$ cat config.mk
export PLATFORM = ihp-sg13g2
export DESIGN_NAME = wb_port_arbiter
export DESIGN_NICKNAME = d
export VERILOG_FILES = /design/src/rtl/wb_port_arbiter.sv
export SDC_FILE = /design/constraint.sdc
export NUM_CORES = 1
export LEC_CHECK = 0
export ABC_CLOCK_PERIOD_IN_PS = 2650
export BUFFER_PORTS_ARGS = -buffer_cell sg13g2_buf_2
export CAP_MARGIN = 20
export CELL_PAD_IN_SITES_DETAIL_PLACEMENT = 0
export CELL_PAD_IN_SITES_GLOBAL_PLACEMENT = 2
export CORE_MARGIN = 20
export CORE_UTILIZATION = 30
export DETAILED_ROUTE_END_ITERATION = 8
export GPL_TIMING_DRIVEN = 0
export HOLD_SLACK_MARGIN = 0.06
export MAX_ROUTING_LAYER = Metal4
export PLACE_DENSITY_LB_ADDON = 0.12
export REMOVE_ABC_BUFFERS = 1
export SKIP_CTS_REPAIR_TIMING = 1
export SYNTH_ARGS = -nofsm -noshare
export SYNTH_HDL_FRONTEND = slang
export SYNTH_SLANG_ARGS = --single-unit
$ cat constraint.sdc
create_clock -name CLK -period 2.65 [get_ports CLK]
set_input_delay 0.3975 -clock CLK [delete_from_list [all_inputs] [get_ports CLK]]
set_output_delay 0.3975 -clock CLK [all_outputs]
set_load 0.1 [all_outputs]
$ cat src/rtl/wb_port_arbiter.sv
// wb_port_arbiter
//   Shares the single register-file write port between two writeback
//   requesters: A (ALU path) and B (multi-cycle load/mul path). Each cycle a
//   winner is picked round-robin; a winner may optionally lock the port for a
//   bounded burst of back-to-back writes. The winning address/data are
//   registered into the write-port pipeline stage one cycle after the grant.
//
// Ports
//   CLK              clock, rising edge
//   RST              asynchronous reset, active-low
//   Stall            register file busy; no grant while high
//   ReqA/ReqB        requester has a write pending
//   LockA/LockB      requester wants to keep ownership after this grant
//   AddrA/AddrB      destination register (AW bits)
//   DataA/DataB      write data (DW bits)
//   GntA/GntB        combinational grant; transfer accepted this cycle
//   Sel              external 2:1 address mux select (0 = AddrA, 1 = AddrB)
//   WE/WAddr/WData   registered write to the register file
//   dbg_state        current arbiter state (0 = IDLE, 1 = LOCK_A, 2 = LOCK_B)
//
// Handshake: Req acts as valid and Gnt as ready. A transfer happens in any
// cycle where Req and Gnt are both high; the requester holds Req, Lock, Addr
// and Data stable until it sees Gnt. Gnt depends only on state, Last, Stall,
// Req and reset, never on the downstream write stage.

module wb_port_arbiter #(
  parameter int DW       = 16,
  parameter int AW       = 3,
  parameter int MAXBURST = 4,
  parameter int CW       = 3
) (
  input  logic          CLK,
  input  logic          RST,
  input  logic          Stall,
  input  logic          ReqA,
  input  logic          LockA,
  input  logic [AW-1:0] AddrA,
  input  logic [DW-1:0] DataA,
  output logic          GntA,
  input  logic          ReqB,
  input  logic          LockB,
  input  logic [AW-1:0] AddrB,
  input  logic [DW-1:0] DataB,
  output logic          GntB,
  output logic          Sel,
  output logic          WE,
  output logic [AW-1:0] WAddr,
  output logic [DW-1:0] WData,
  output logic [1:0]    dbg_state
);

  typedef enum logic [1:0] {
    IDLE   = 2'd0,
    LOCK_A = 2'd1,
    LOCK_B = 2'd2
  } state_t;

  // A burst is complete once the grant being taken is the MAXBURST-th one,
  // i.e. when the count of grants already taken equals MAXBURST-1.
  localparam logic [CW-1:0] CNT_LAST = CW'(MAXBURST - 1);
  // With MAXBURST = 1 a single grant already exhausts the burst, so the lock
  // state is never entered.
  localparam bit CAN_LOCK = (MAXBURST > 1);

  state_t        state;
  logic [CW-1:0] cnt;
  logic          last;   // 0 = A won most recently, 1 = B
  logic          gnt_a;
  logic          gnt_b;

  always_comb begin
    gnt_a = 1'b0;
    gnt_b = 1'b0;
    if (RST && !Stall) begin
      case (state)
        IDLE: begin
          if (ReqA && ReqB) begin
            // Conflict goes to the side that did not win last time.
            gnt_a = last;
            gnt_b = !last;
          end else begin
            gnt_a = ReqA;
            gnt_b = ReqB;
          end
        end
        LOCK_A:  gnt_a = ReqA;
        LOCK_B:  gnt_b = ReqB;
        default: ;
      endcase
    end
  end

  assign GntA      = gnt_a;
  assign GntB      = gnt_b;
  assign Sel       = gnt_b;
  assign dbg_state = state;

  always_ff @(posedge CLK or negedge RST) begin
    if (!RST) begin
      state <= IDLE;
      cnt   <= '0;
      last  <= 1'b1;
      WE    <= 1'b0;
      WAddr <= '0;
      WData <= '0;
    end else begin
      WE <= gnt_a || gnt_b;
      if (gnt_a) begin
        WAddr <= AddrA;
        WData <= DataA;
        last  <= 1'b0;
      end else if (gnt_b) begin
        WAddr <= AddrB;
        WData <= DataB;
        last  <= 1'b1;
      end

      // A stalled cycle freezes state and count.
      if (!Stall) begin
        case (state)
          IDLE: begin
            if (gnt_a && LockA && CAN_LOCK) begin
              state <= LOCK_A;
              cnt   <= CW'(1);
            end else if (gnt_b && LockB && CAN_LOCK) begin
              state <= LOCK_B;
              cnt   <= CW'(1);
            end
          end
          LOCK_A: begin
            if (gnt_a) begin
              if (LockA && (cnt < CNT_LAST)) begin
                cnt <= cnt + 1'b1;
              end else begin
                state <= IDLE;
                cnt   <= '0;
              end
            end else if (!ReqA && !LockA) begin
              state <= IDLE;
              cnt   <= '0;
            end
          end
          LOCK_B: begin
            if (gnt_b) begin
              if (LockB && (cnt < CNT_LAST)) begin
                cnt <= cnt + 1'b1;
              end else begin
                state <= IDLE;
                cnt   <= '0;
              end
            end else if (!ReqB && !LockB) begin
              state <= IDLE;
              cnt   <= '0;
            end
          end
          default: begin
            state <= IDLE;
            cnt   <= '0;
          end
        endcase
      end
    end
  end

endmodule

Word level (Yosys, flattened, before mapping)
Cells that the tools add are included.

word-level totals
  bits of input ports = 45
  word-level logic and storage cells = 65
  register bits = 26
  output and inout bits = 25

cells by class
  add/sub/neg operators = 1
  mux-type cells = 30
  eq/ne operators = 7
  bitwise operators = 1
  $lt $le $gt $ge = 1
  reductions and logical operators = 19

operators with widths
  cell                 count
  $mux 16              2
  $mux 3               10
  $mux 2               8
  $ne 3x3->1 const B   5
  $pmux 3 s3           1
  $logic_and 1x1->1    8
  $logic_not 1->1      6
  $mux 1               6
  $pmux 2 s3           1
  $reduce_and 6->1     1
  $pmux 1 s2           2
  $reduce_and 4->1     1
  $add 3x1->3 const B  1
  $lt 3x2->1 const B   1
  $eq 2x1->1 const B   1
  $eq 2x2->1 const B   1
  $logic_not 2->1      1
  $reduce_bool 2->1    1
  $logic_or 1x1->1     1
  $not 1->1            1

Logic depth before layout (Yosys ltp)
Gate-level depths: netlist of run 1.

  word-level depth = 8
  mapped depth = 7
  mapped depth without buffers = 5

Worst setup path before layout of run 1
No wires, ideal clock.

  path type = reg-to-output
  start = register state[0], in the netlist dbg_state[0]
  end = output port Sel
  setup slack = 921 ps
  buffers on the path = 2
  cell stages (with the launch flop) = 6
  arrival = 1331 ps
  data required time = 2253 ps
  cell sequence = dfrbpq_1 > nor2b_1 > and2_1 > and2_1 > buf_8 > buf_1

between the ends
  longest elaborated chain between the ends = 3
  elaborated cells between the ends (all ways) = 4
  classes of those cells = eq/ne (1); mux (2); reduce/logical (1)

RTL lines
  item                                           RTL line  RTL
  start, declared                                65        state_t state;
  start signal, assigned                         100       state <= IDLE;
  start signal, assigned                         123       state <= LOCK_A;
  start signal, assigned                         126       state <= LOCK_B;
  $eq 2x2->1 or $logic_not 2->1 (tied branches)  75        case (state)
  $pmux 1 s2 *                                   75
  $mux 1 *                                       74        if (RST && !Stall) begin
  end, declared                                  45        output logic Sel,

Every way passes the cells marked *; elsewhere a longest branch is shown, timed or not.

Worst setup path after layout of run 1
  start = input port RST
  end = output port Sel

between the ends
  longest elaborated chain between the ends = 2

RTL lines
  item               RTL line  RTL
  start, declared    33        input logic RST,
  $logic_and 1x1->1  74
  $mux 1             74

Every way passes these cells.

==> results of run 1 <==
path summary, 6_finish.rpt:
kind                             endpoint  depth (start not counted)         start
worst max-delay path                  Sel                          8           RST
worst min-delay path             WData[8]                          2      WData[8]
worst max register to register  WData[11]                          7  dbg_state[0]
worst min register to register   WData[8]                          2      WData[8]
max in group asynchronous       WData[10]                          3           RST
min in group asynchronous            last                          3           RST
power groups by stage:
stage / Clock (mW) / Combinational (mW) / Sequential, mW
6_report: 0.157 / 0.410 / 0.635
5_1_grt: 0.178 / 0.432 / 0.641
4_1_cts: 0.164 / 0.415 / 0.636
3_5_place_dp: 0 / 0.414 / 0.642
3_3_place_gp: 0 / 0.406 / 0.640
2_1_floorplan: 0 / 0.0816 / 0.867
flip-flops by register name, indices dropped and copies added (netlist names):
name and cells:
WE 1, WAddr 3, last 1, dbg_state 2, WData 16, cnt 2
metrics by stage:
stage,setup WS [ps],cell area (sq um)
4_1_cts,629,2930
2_1_floorplan,713,2110
3_3_place_gp,474,2740
5_1_grt,541,2930
3_5_place_dp,636,2840
6_report,672,2930
placed cells by master, fill, tap and decap left out:
cell | synthesis | routed
or2_1 | 1 | 1
mux2_1 | 2 | 2
nor2b_2 | 1 | 1
buf_2 | 0 | 69
a21oi_1 | 1 | 1
and2_1 | 4 | 4
inv_1 | 22 | 25
dfrbpq_1 | 25 | 25
mux2_2 | 1 | 1
nand2b_1 | 2 | 2
nor2b_1 | 5 | 5
and3_1 | 4 | 4
a221oi_1 | 1 | 1
nor2_1 | 1 | 1
a22oi_1 | 21 | 21
buf_1 | 3 | 14
buf_4 | 1 | 5
o21ai_1 | 22 | 22
a21o_1 | 5 | 5
nand2_1 | 2 | 2
cell families (layout without fill, tap and decap cells):
logic type | count (synthesis) | count (layout) | synth area share, %
AO/OA/AOI/OAI | 50 | 50 | 23.0
buffers and inverters | 30 | 113 | 11.2
flip-flops | 25 | 25 | 54.7
multiplexers | 3 | 3 | 2.51
AND/OR/NAND/NOR | 20 | 20 | 8.67
metal layers:
layer	track usage (%)	share of wire (%)	vias up
Metal5	-	0	-
Metal2	12.7	55	520
Metal3	8.08	44	8
Metal1	-	-	628
Metal4	0	0.72	0
tightest hold or removal path, stage by stage (launching register included):
cell and delay, ps:
dfrbpq_1 180, inv_1 30, o21ai_1 50
cell type report:
class                      instances  area, sq um  area share [%]
inverter                          22          120            4.09
sequential                        25         1220            41.8
timing repair buffer              83          728            24.9
clock inverter                     3         16.3           0.558
clock buffer                       5         72.6            2.48
multi-input combinational         73          766            26.2
==> results.md, run 1 <==
* Ys flop type: dfrbpq_1
* Vias/cell at approximately 5.5
* FF-to-FF setup slack at between 1000 and 1500 ps
* Worst-Skew Late Latency at 190 ps
* Switch Pwr at roughly 0.42 mW
* Switching share of power at a little over a third
* Row cnt at 22
* Max Root-Sink Buffers at 2
* Yosys top cell area share at approximately 55%
* Slew HR at 90.5%
* Crit path capture type: output port
* Worst Path Required at about 2300 ps
* Total GRT Usage at roughly 7.1%
* Worst-Margin Slew at between 200 and 250 ps
* Die Area at 16000 sq um
* Synthesis warning total at 1
* Flops & latches, synth at 25
* Leak pwr at approximately 270 nW
* First-pass GRT wire length at roughly 8.5 mm
* Total power at ~1.2 mW
* Final cell count without fillers at approximately 210
* DR WL Metal4 at roughly 42 um
* Final count of hold timing violations at 0
* Die width at between 100 and 150 um
* Register area share after synthesis at roughly 55%
* Post-layout util at 41.0%
* Fraction of layout cells with a size suffix above 1 at a little over a third
* Final slew viol count at 0
* Largest net degree at the start of global routing at 9
* Combinational share of power at 34.1%
* Post-route ant nets at 0
* Setup CP Type: input pin to output port
* 1st-pass router iterations at 4
* Pwr dens at ~400 nW/um^2
* Initial antenna violation count at 0
* Clock transition at path regs at roughly 50 ps
* Period Utilization, post-route at around 75%
* I/O Buffers at 69
* Worst Skew at approximately 1.9 ps
* Routability-driven placement congestion ratio at ~0.66
* WL Metal3 at between 2 and 3 mm
* Crit path cell chain: buf_2, buf_1, buf_1, nor2b_2, and2_1, and2_1, buf_1, buf_2
* Slowest cell delay on critical path at 270 ps
* CTS buffer count at 5
* Proportion of power drawn by flip-flops and latches at between 50% and 60%
* Gr ovfl total at 0
* # setup viols final at 0
* # diodes at 0
* Vias in the first global route at approximately 1200
* CTS tree: done
* Final nets at about 260
* Commonest cells in the netlist: dfrbpq_1 (25), inv_1 (22), o21ai_1 (22)
* Status: complete, no violations
* Max-Cap Viols at 0
* Critical path's slowest cell: buf_2
* Clock power share at between 10% and 20%
* Clk sinks at 25
* Drt wl/cell at between 20 and 30 um
* I/O pin cnt at 70
* Area growth, synth to finish at 30.6%
* Leading area contributor after synthesis: dfrbpq_1
* Pint at around 0.78 mW
* Crit-path most repeated cell: buf_1
* DRT Wirelength at 5.86 mm
* Fin Hold WS at 303 ps
* Synth area leaders: dfrbpq_1 (55%), a22oi_1 (10%), o21ai_1 (8.9%)
* Peak supply drop at around 2 mV
* Cells after DPL at about 200
* Root Buffer: buf_4
* Mapped Avg Cell Area at between 15 and 20 sq um
* Worst Path Arrival at roughly 1600 ps
* Vias at between 1000 and 1500
* H-tree levels at 2
* Count of cell types in the netlist at 20
* CP max FO at 7
* Drt initial violations at 39
* Crit path buffers/inverters at 5
* Die height at about 130 um
* Tapcells at 0
* RSZ-0062 raised after global routing: no
* Metal2 WL at approximately 3.2 mm
* Core ar. at about 7100 sq um
* Fill count at ~500
* Synthesized area at between 2000 and 2500 sq um
* Initial core utilization at 31.4%
* Count leader, synth: dfrbpq_1
* Worst Hold Class: flop to flop
* F_max at between 500 and 600 MHz
* Dpl hpwl at around 5 mm
* Critical Path Start Type: input pin
* Residual DRC at 0
* Post-synthesis instance total at 128
* Tmin final at between 1500 and 2000 ps
* Max-fanout violation count at 0
* Family with the most delay on the worst path: buffers and inverters
* Setup TNS at 0 ps
Power figures use the tool's default switching activity.
==> inputs of run 2 (changes only) <==
--- a/config.mk
+++ b/config.mk
@@ -5,13 +5,13 @@
 export SDC_FILE = /design/constraint.sdc
 export NUM_CORES = 1
 export LEC_CHECK = 0
-export ABC_CLOCK_PERIOD_IN_PS = 2650
+export ABC_CLOCK_PERIOD_IN_PS = 2000
 export BUFFER_PORTS_ARGS = -buffer_cell sg13g2_buf_2
 export CAP_MARGIN = 20
 export CELL_PAD_IN_SITES_DETAIL_PLACEMENT = 0
 export CELL_PAD_IN_SITES_GLOBAL_PLACEMENT = 2
 export CORE_MARGIN = 20
-export CORE_UTILIZATION = 30
+export CORE_UTILIZATION = 28
 export DETAILED_ROUTE_END_ITERATION = 8
 export GPL_TIMING_DRIVEN = 0
 export HOLD_SLACK_MARGIN = 0.06
==> constraint.sdc (replaced) <==
create_clock -name CLK -period 2 [get_ports CLK]
set_input_delay 0.3 -clock CLK [delete_from_list [all_inputs] [get_ports CLK]]
set_output_delay 0.3 -clock CLK [all_outputs]
set_load 0.1 [all_outputs]
==> results.md, run 2 (synthesized netlist as in run 1, its figures left out) <==
* RSZ-0062 raised after global routing: no
* Crit path buffers/inverters at 6 (+1)
* Leak pwr at 292 nW (+8.4%)
* Reg2reg path depth at 7 (unchanged)
* Row cnt at 22 (unchanged)
* Initial core utilization at 30.2% (-1.2 points)
* Worst Path Required at 1700 ps (-550 ps)
* Max Root-Sink Buffers at 2 (unchanged)
* Most frequent cells in the layout: buf_2 (70), dfrbpq_1 (25), inv_1 (25), o21ai_1 (22), a22oi_1 (21)
* Routability-driven placement congestion ratio at 0.603 (-8.7%)
* Clk sinks at 25 (unchanged)
* Pwr dens at 544 nW/um^2 (+32%)
* Fin Hold WS at 295 ps (-8.79 ps)
* Tapcells at 0 (unchanged)
* 1st-pass router iterations at 4 (unchanged)
* Fill count at 500 (+0.60%)
* CTS buffer count at 5 (unchanged)
* Slowest cell delay on critical path at 260 ps (about the same)
* Area growth, synth to finish at 30.7% (about the same)
* Vias at 1157 (+0.087%)
* FF-to-FF setup slack at 820 ps (-520 ps)
* Peak supply drop at 4.01 mV (+100%)
* Worst Hold Class: input pin to flop
* Reg2reg end: WData[15]
* I/O pin cnt at 70 (unchanged)
* Worst Path Arrival at 1540 ps (-40 ps)
* Tmin final at 1840 ps
* Max reg flops at 16 (unchanged)
* # diodes at 0 (unchanged)
* Post-route ant nets at 0 (unchanged)
* Drt initial violations at 40 (+2.6%)
* DRT Wirelength at 5.93 mm (+1.2%)
* Crit path capture type: output port
* # setup viols final at 0 (unchanged)
* CP max FO at 8 (+1)
* Max-fanout violation count at 0 (unchanged)
* Fraction of layout cells with a size suffix above 1 at 36.5% (+0.47 points)
* Core ar. at 7420 sq um (+3.9%)
* Worst Skew at 2.44 ps (+0.585 ps)
* Crit path from: RST
* Critical path's slowest cell: buf_2
* F_max at between 500 and 600 MHz
* Die Area at 16800 sq um (+4.9%)
* Worst path depth at 8 (unchanged)
* Die height at 129 um (+2.4%)
* I/O Buffers at 69 (unchanged)
* Status: complete, no violations
* RR Startpoint: dbg_state[0]
* Dpl hpwl at 4.85 mm (-0.19%)
* Setup TNS at 0 ps (unchanged)
* Vias/cell at 5.48 (about the same)
* Root Buffer: buf_4
* Max-Cap Viols at 0 (unchanged)
* Top Registers: WData (16), WAddr (3)
* Biggest register: WData
* Worst setup path endpoint: GntA
* Family with the most delay on the worst path: buffers and inverters
* Period Utilization, post-route at roughly 92%
* Residual DRC at 0 (unchanged)
* Largest net degree at the start of global routing at 9 (unchanged)
* Setup CP Type: input pin to output port
* Clock transition at path regs at 50 ps (about the same)
* Final nets at 255 (unchanged)
* Worst-Margin Slew at 236 ps (-2.27 ps)
* Crit path cell chain: buf_2, buf_1, buf_2, nor2b_2, and3_1, buf_1, buf_1, buf_2
* Post-layout util at 39.4% (-1.5 points)
* Critical Path Start Type: input pin
* First-pass GRT wire length at 8.72 mm (+2.0%)
* Drt wl/cell at 28.1 um (+1.2%)
* Initial antenna violation count at 0 (unchanged)
* Die width at 129 um (+2.4%)
* Gr ovfl total at 0 (unchanged)
* Final count of hold timing violations at 0 (unchanged)
* H-tree levels at 2 (unchanged)
* Final slew viol count at 0 (unchanged)
* CTS tree: done
* Most common cell after layout, fill and taps aside: buf_2
* Total GRT Usage at 6.91% (-0.14 points)
* Vias in the first global route at 1268 (+2.7%)
* Worst-Skew Late Latency at 190 ps (about the same)
* Slew HR at 90.6% (+0.091 points)
[run 2: how the worst min path moves through the flow]
| stage | slack (ps) | cells past startpoint | endpoint | startpoint |
|---|---|---|---|---|
| 2_1_floorplan | 300 | 1 | last | last |
| 3_3_place_gp | 290 | 2 | WAddr[2] | WAddr[2] |
| 3_5_place_dp | 290 | 2 | WAddr[0] | WAddr[0] |
| 6_report | 290 | 3 | WAddr[2] | AddrA[2] |
| 5_1_grt | 290 | 3 | WData[10] | DataA[10] |
| 4_1_cts | 290 | 3 | WAddr[2] | AddrA[2] |
[run 2: metrics by stage]
| stage | power (mW) | instances | setup WS, ps | instance area, sq um |
|---|---|---|---|---|
| CTS | 1.61 | 211 | 27.3 | 2930 |
| floorplan | 1.26 | 120 | 62.6 | 2110 |
| finish | 1.59 | 211 | 155 | 2930 |
| global placement | 1.39 | 189 | -20.8 | 2740 |
| detailed placement | 1.40 | 203 | 23.6 | 2840 |
| global route | 1.65 | 211 | 12.1 | 2930 |
[run 2: final cells by class]
type	instances	area, sq um	area share [%]
Clock buffer	5	72.6	2.48
Clock inverter	3	16.3	0.558
Inverter	22	120	4.09
Multi-Input combinational cell	73	766	26.1
Sequential cell	25	1220	41.8
Timing Repair Buffer	83	729	24.9
[run 2: layer usage]
metal | share of wire [%] | vias up | routed length [um] | global-route usage, %
Metal5 | 0 | - | 0 | -
Metal4 | 0.29 | 0 | 17 | 0
Metal3 | 45 | 4 | 2680 | 7.86
Metal2 | 55 | 525 | 3230 | 12.6
Metal1 | - | 628 | - | -
[run 2: power breakdown]
part / internal, mW / switching [mW]
Sequential: 0.808 / 0.0339
Clock: 0.0971 / 0.114
Combinational: 0.129 / 0.412
[run 2: worst min-delay path: cells and delay by family]
family | cells | cell delay (ps)
compound gates | 2 | 80
buf+inv | 1 | 50
==> inputs of run 3 (changes only) <==
--- a/config.mk
+++ b/config.mk
@@ -10,7 +10,7 @@
 export CAP_MARGIN = 20
 export CELL_PAD_IN_SITES_DETAIL_PLACEMENT = 0
 export CELL_PAD_IN_SITES_GLOBAL_PLACEMENT = 2
-export CORE_MARGIN = 20
+export CORE_MARGIN = 35
 export CORE_UTILIZATION = 28
 export DETAILED_ROUTE_END_ITERATION = 8
 export GPL_TIMING_DRIVEN = 0
==> results.md, run 3 (synthesized netlist as in run 1, its figures left out) <==
* Most common cell after layout, fill and taps aside: buf_2
* Fill count at 498 (-0.40%)
* Biggest register: WData
* # setup viols final at 0 (unchanged)
* 1st-pass router iterations at 4 (unchanged)
* Worst Hold Launch: AddrA[2]
* I/O pin cnt at 70 (unchanged)
* Drt initial violations at 51 (+28%)
* Peak supply drop at 5.31 mV (+32%)
* Worst-Margin Slew at 232 ps (-4.28 ps)
* Die height at 159 um (+23%)
* WL Metal3 at 3.82 mm (+43%)
* Tapcells at 0 (unchanged)
* Residual DRC at 0 (unchanged)
* Vias in the first global route at 1293 (+2.0%)
* Top Registers: WData (16), WAddr (3)
* I/O Buffers at 69 (unchanged)
* Root Buffer: buf_4
* Most frequent cells in the layout: buf_2 (69), dfrbpq_1 (25), inv_1 (25), o21ai_1 (22), a22oi_1 (21)
* # diodes at 0 (unchanged)
* Die width at 159 um (+23%)
* Drt wl/cell at 32.2 um (+15%)
* Clock transition at path regs at 50 ps (about the same)
* Post-layout util at 39.4% (about the same)
* Max-Cap Viols at 0 (unchanged)
* CP max FO at 8 (unchanged)
* Setup CP Type: input pin to output port
* Row cnt at 22 (unchanged)
* Clock power share at 13.0% (-0.2 points)
* Largest net degree at the start of global routing at 9 (unchanged)
* Metal2 WL at 2.97 mm (-8.1%)
* CTS buffer count at 5 (unchanged)
* Total GRT Usage at 4.87% (-2.0 points)
* Worst-Skew Late Latency at 190 ps (about the same)
* Max-fanout violation count at 0 (unchanged)
* Period Utilization, post-route at 91.7% (-0.54 points)
* First-pass GRT wire length at 9.53 mm (+9.2%)
* Final instance area at 2930 sq um (about the same)
* Slew HR at 90.8% (+0.17 points)
* Crit path capture type: output port
* Max reg flops at 16 (unchanged)
* RSZ-0062 raised after global routing: no
* Tmin final at 1830 ps (-10.7 ps)
* Dpl hpwl at 5.82 mm (+20%)
* Proportion of power drawn by flip-flops and latches at 52.7% (about the same)
* Core ar. at 7420 sq um (unchanged)
* Status: complete, no violations
* Pwr dens at 546 nW/um^2 (+0.37%)
* Vias/cell at 5.47 (-0.17%)
* Fin Hold WS at 297 ps (+2.51 ps)
* Worst Hold Class: input pin to flop
* Die Area at 25400 sq um (+52%)
* Final nets at 255 (unchanged)
* F_max at 545 MHz (+0.58%)
* Leak pwr at 291 nW (-0.30%)
* DR WL Metal4 at 7 um (-59%)
* Gr ovfl total at 0 (unchanged)
* Combinational share of power at 34.3% (+0.4 points)
* Switch Pwr at 0.564 mW (+0.90%)
* Placed Instance Area at 2840 sq um (unchanged)
* CTS tree: done
* Fraction of layout cells with a size suffix above 1 at 36.0% (-0.47 points)
* Initial core utilization at 30.2% (unchanged)
* Final count of hold timing violations at 0 (unchanged)
* Worst Skew at 5.54 ps (+3.10 ps)
* DRT Wirelength at 6.80 mm (+15%)
* Pint at 1.03 mW (about the same)
* Crit path from: RST
* Routability-driven placement congestion ratio at 0.720 (+19%)
* Max Root-Sink Buffers at 2 (unchanged)
* Final slew viol count at 0 (unchanged)
* Switching share of power at 35.3% (+0.21 points)
* RR Startpoint: dbg_state[0]
* Worst Path Arrival at 1530 ps (about the same)
* Critical Path Start Type: input pin
* Post-route ant nets at 0 (unchanged)
* Clk sinks at 25 (unchanged)
* Vias at 1155 (-0.17%)
* Initial antenna violation count at 0 (unchanged)
* H-tree levels at 2 (unchanged)
* Worst Path Required at 1700 ps (about the same)
* Area growth, synth to finish at 30.6% (about the same)
## run 3: cell count changes in the layout (fill, tap and decap cells not counted)
cell,before,now
buf_2,70,69
buf_1,13,14
## run 3: worst max-delay path, stage by stage
cell and delay, ps:
buf_2 50, buf_1 110, buf_1 240, nor2b_2 200, and2_1 120, and2_1 90
buf_1 150, buf_2 260
## run 3: final timing paths
check	endpoint	slack, ps	cells past startpoint
hold reg to reg	WData[1]	300	2
hold / removal	WAddr[2]	300	3
setup reg to reg	WAddr[1]	710	7
min in group asynchronous	cnt[1]	560	3
setup / recovery	GntB	170	8
max in group asynchronous	WData[14]	1300	3
## run 3: power by group through the flow
stage	registers, mW	logic (mW)	clock network [mW]
final	0.842	0.548	0.207
after global routing	0.850	0.579	0.234
after CTS	0.843	0.556	0.216
after detailed placement	0.851	0.556	0
after global placement	0.848	0.547	0
after floorplan	1.15	0.108	0
## run 3: cell type report
type                            count  area, sq um  share of cell area [%]
Sequential cell                    25         1220                    41.8
Inverter                           22          120                    4.09
Clock buffer                        5         72.6                    2.48
Multi-Input combinational cell     73          766                    26.2
Timing Repair Buffer               83          728                    24.9
Clock inverter                      3         16.3                   0.558
## run 3: metrics by stage
stage,TNS (ps),cells,setup slack [ps],total power [mW]
2_1_floorplan,0,120,62.6,1.26
3_3_place_gp,-13.8,189,-6.90,1.40
3_5_place_dp,0,203,129,1.41
4_1_cts,0,211,122,1.62
5_1_grt,0,211,77.0,1.66
6_report,0,211,166,1.60
## run 3: metal layers
layer / share of wire [%] / vias up / global-route usage (%)
Metal1: - / 627 / -
Metal2: 44 / 526 / 6.70
Metal3: 56 / 2 / 7.27
Metal4: 0.10 / 0 / 0
Metal5: 0 / - / -
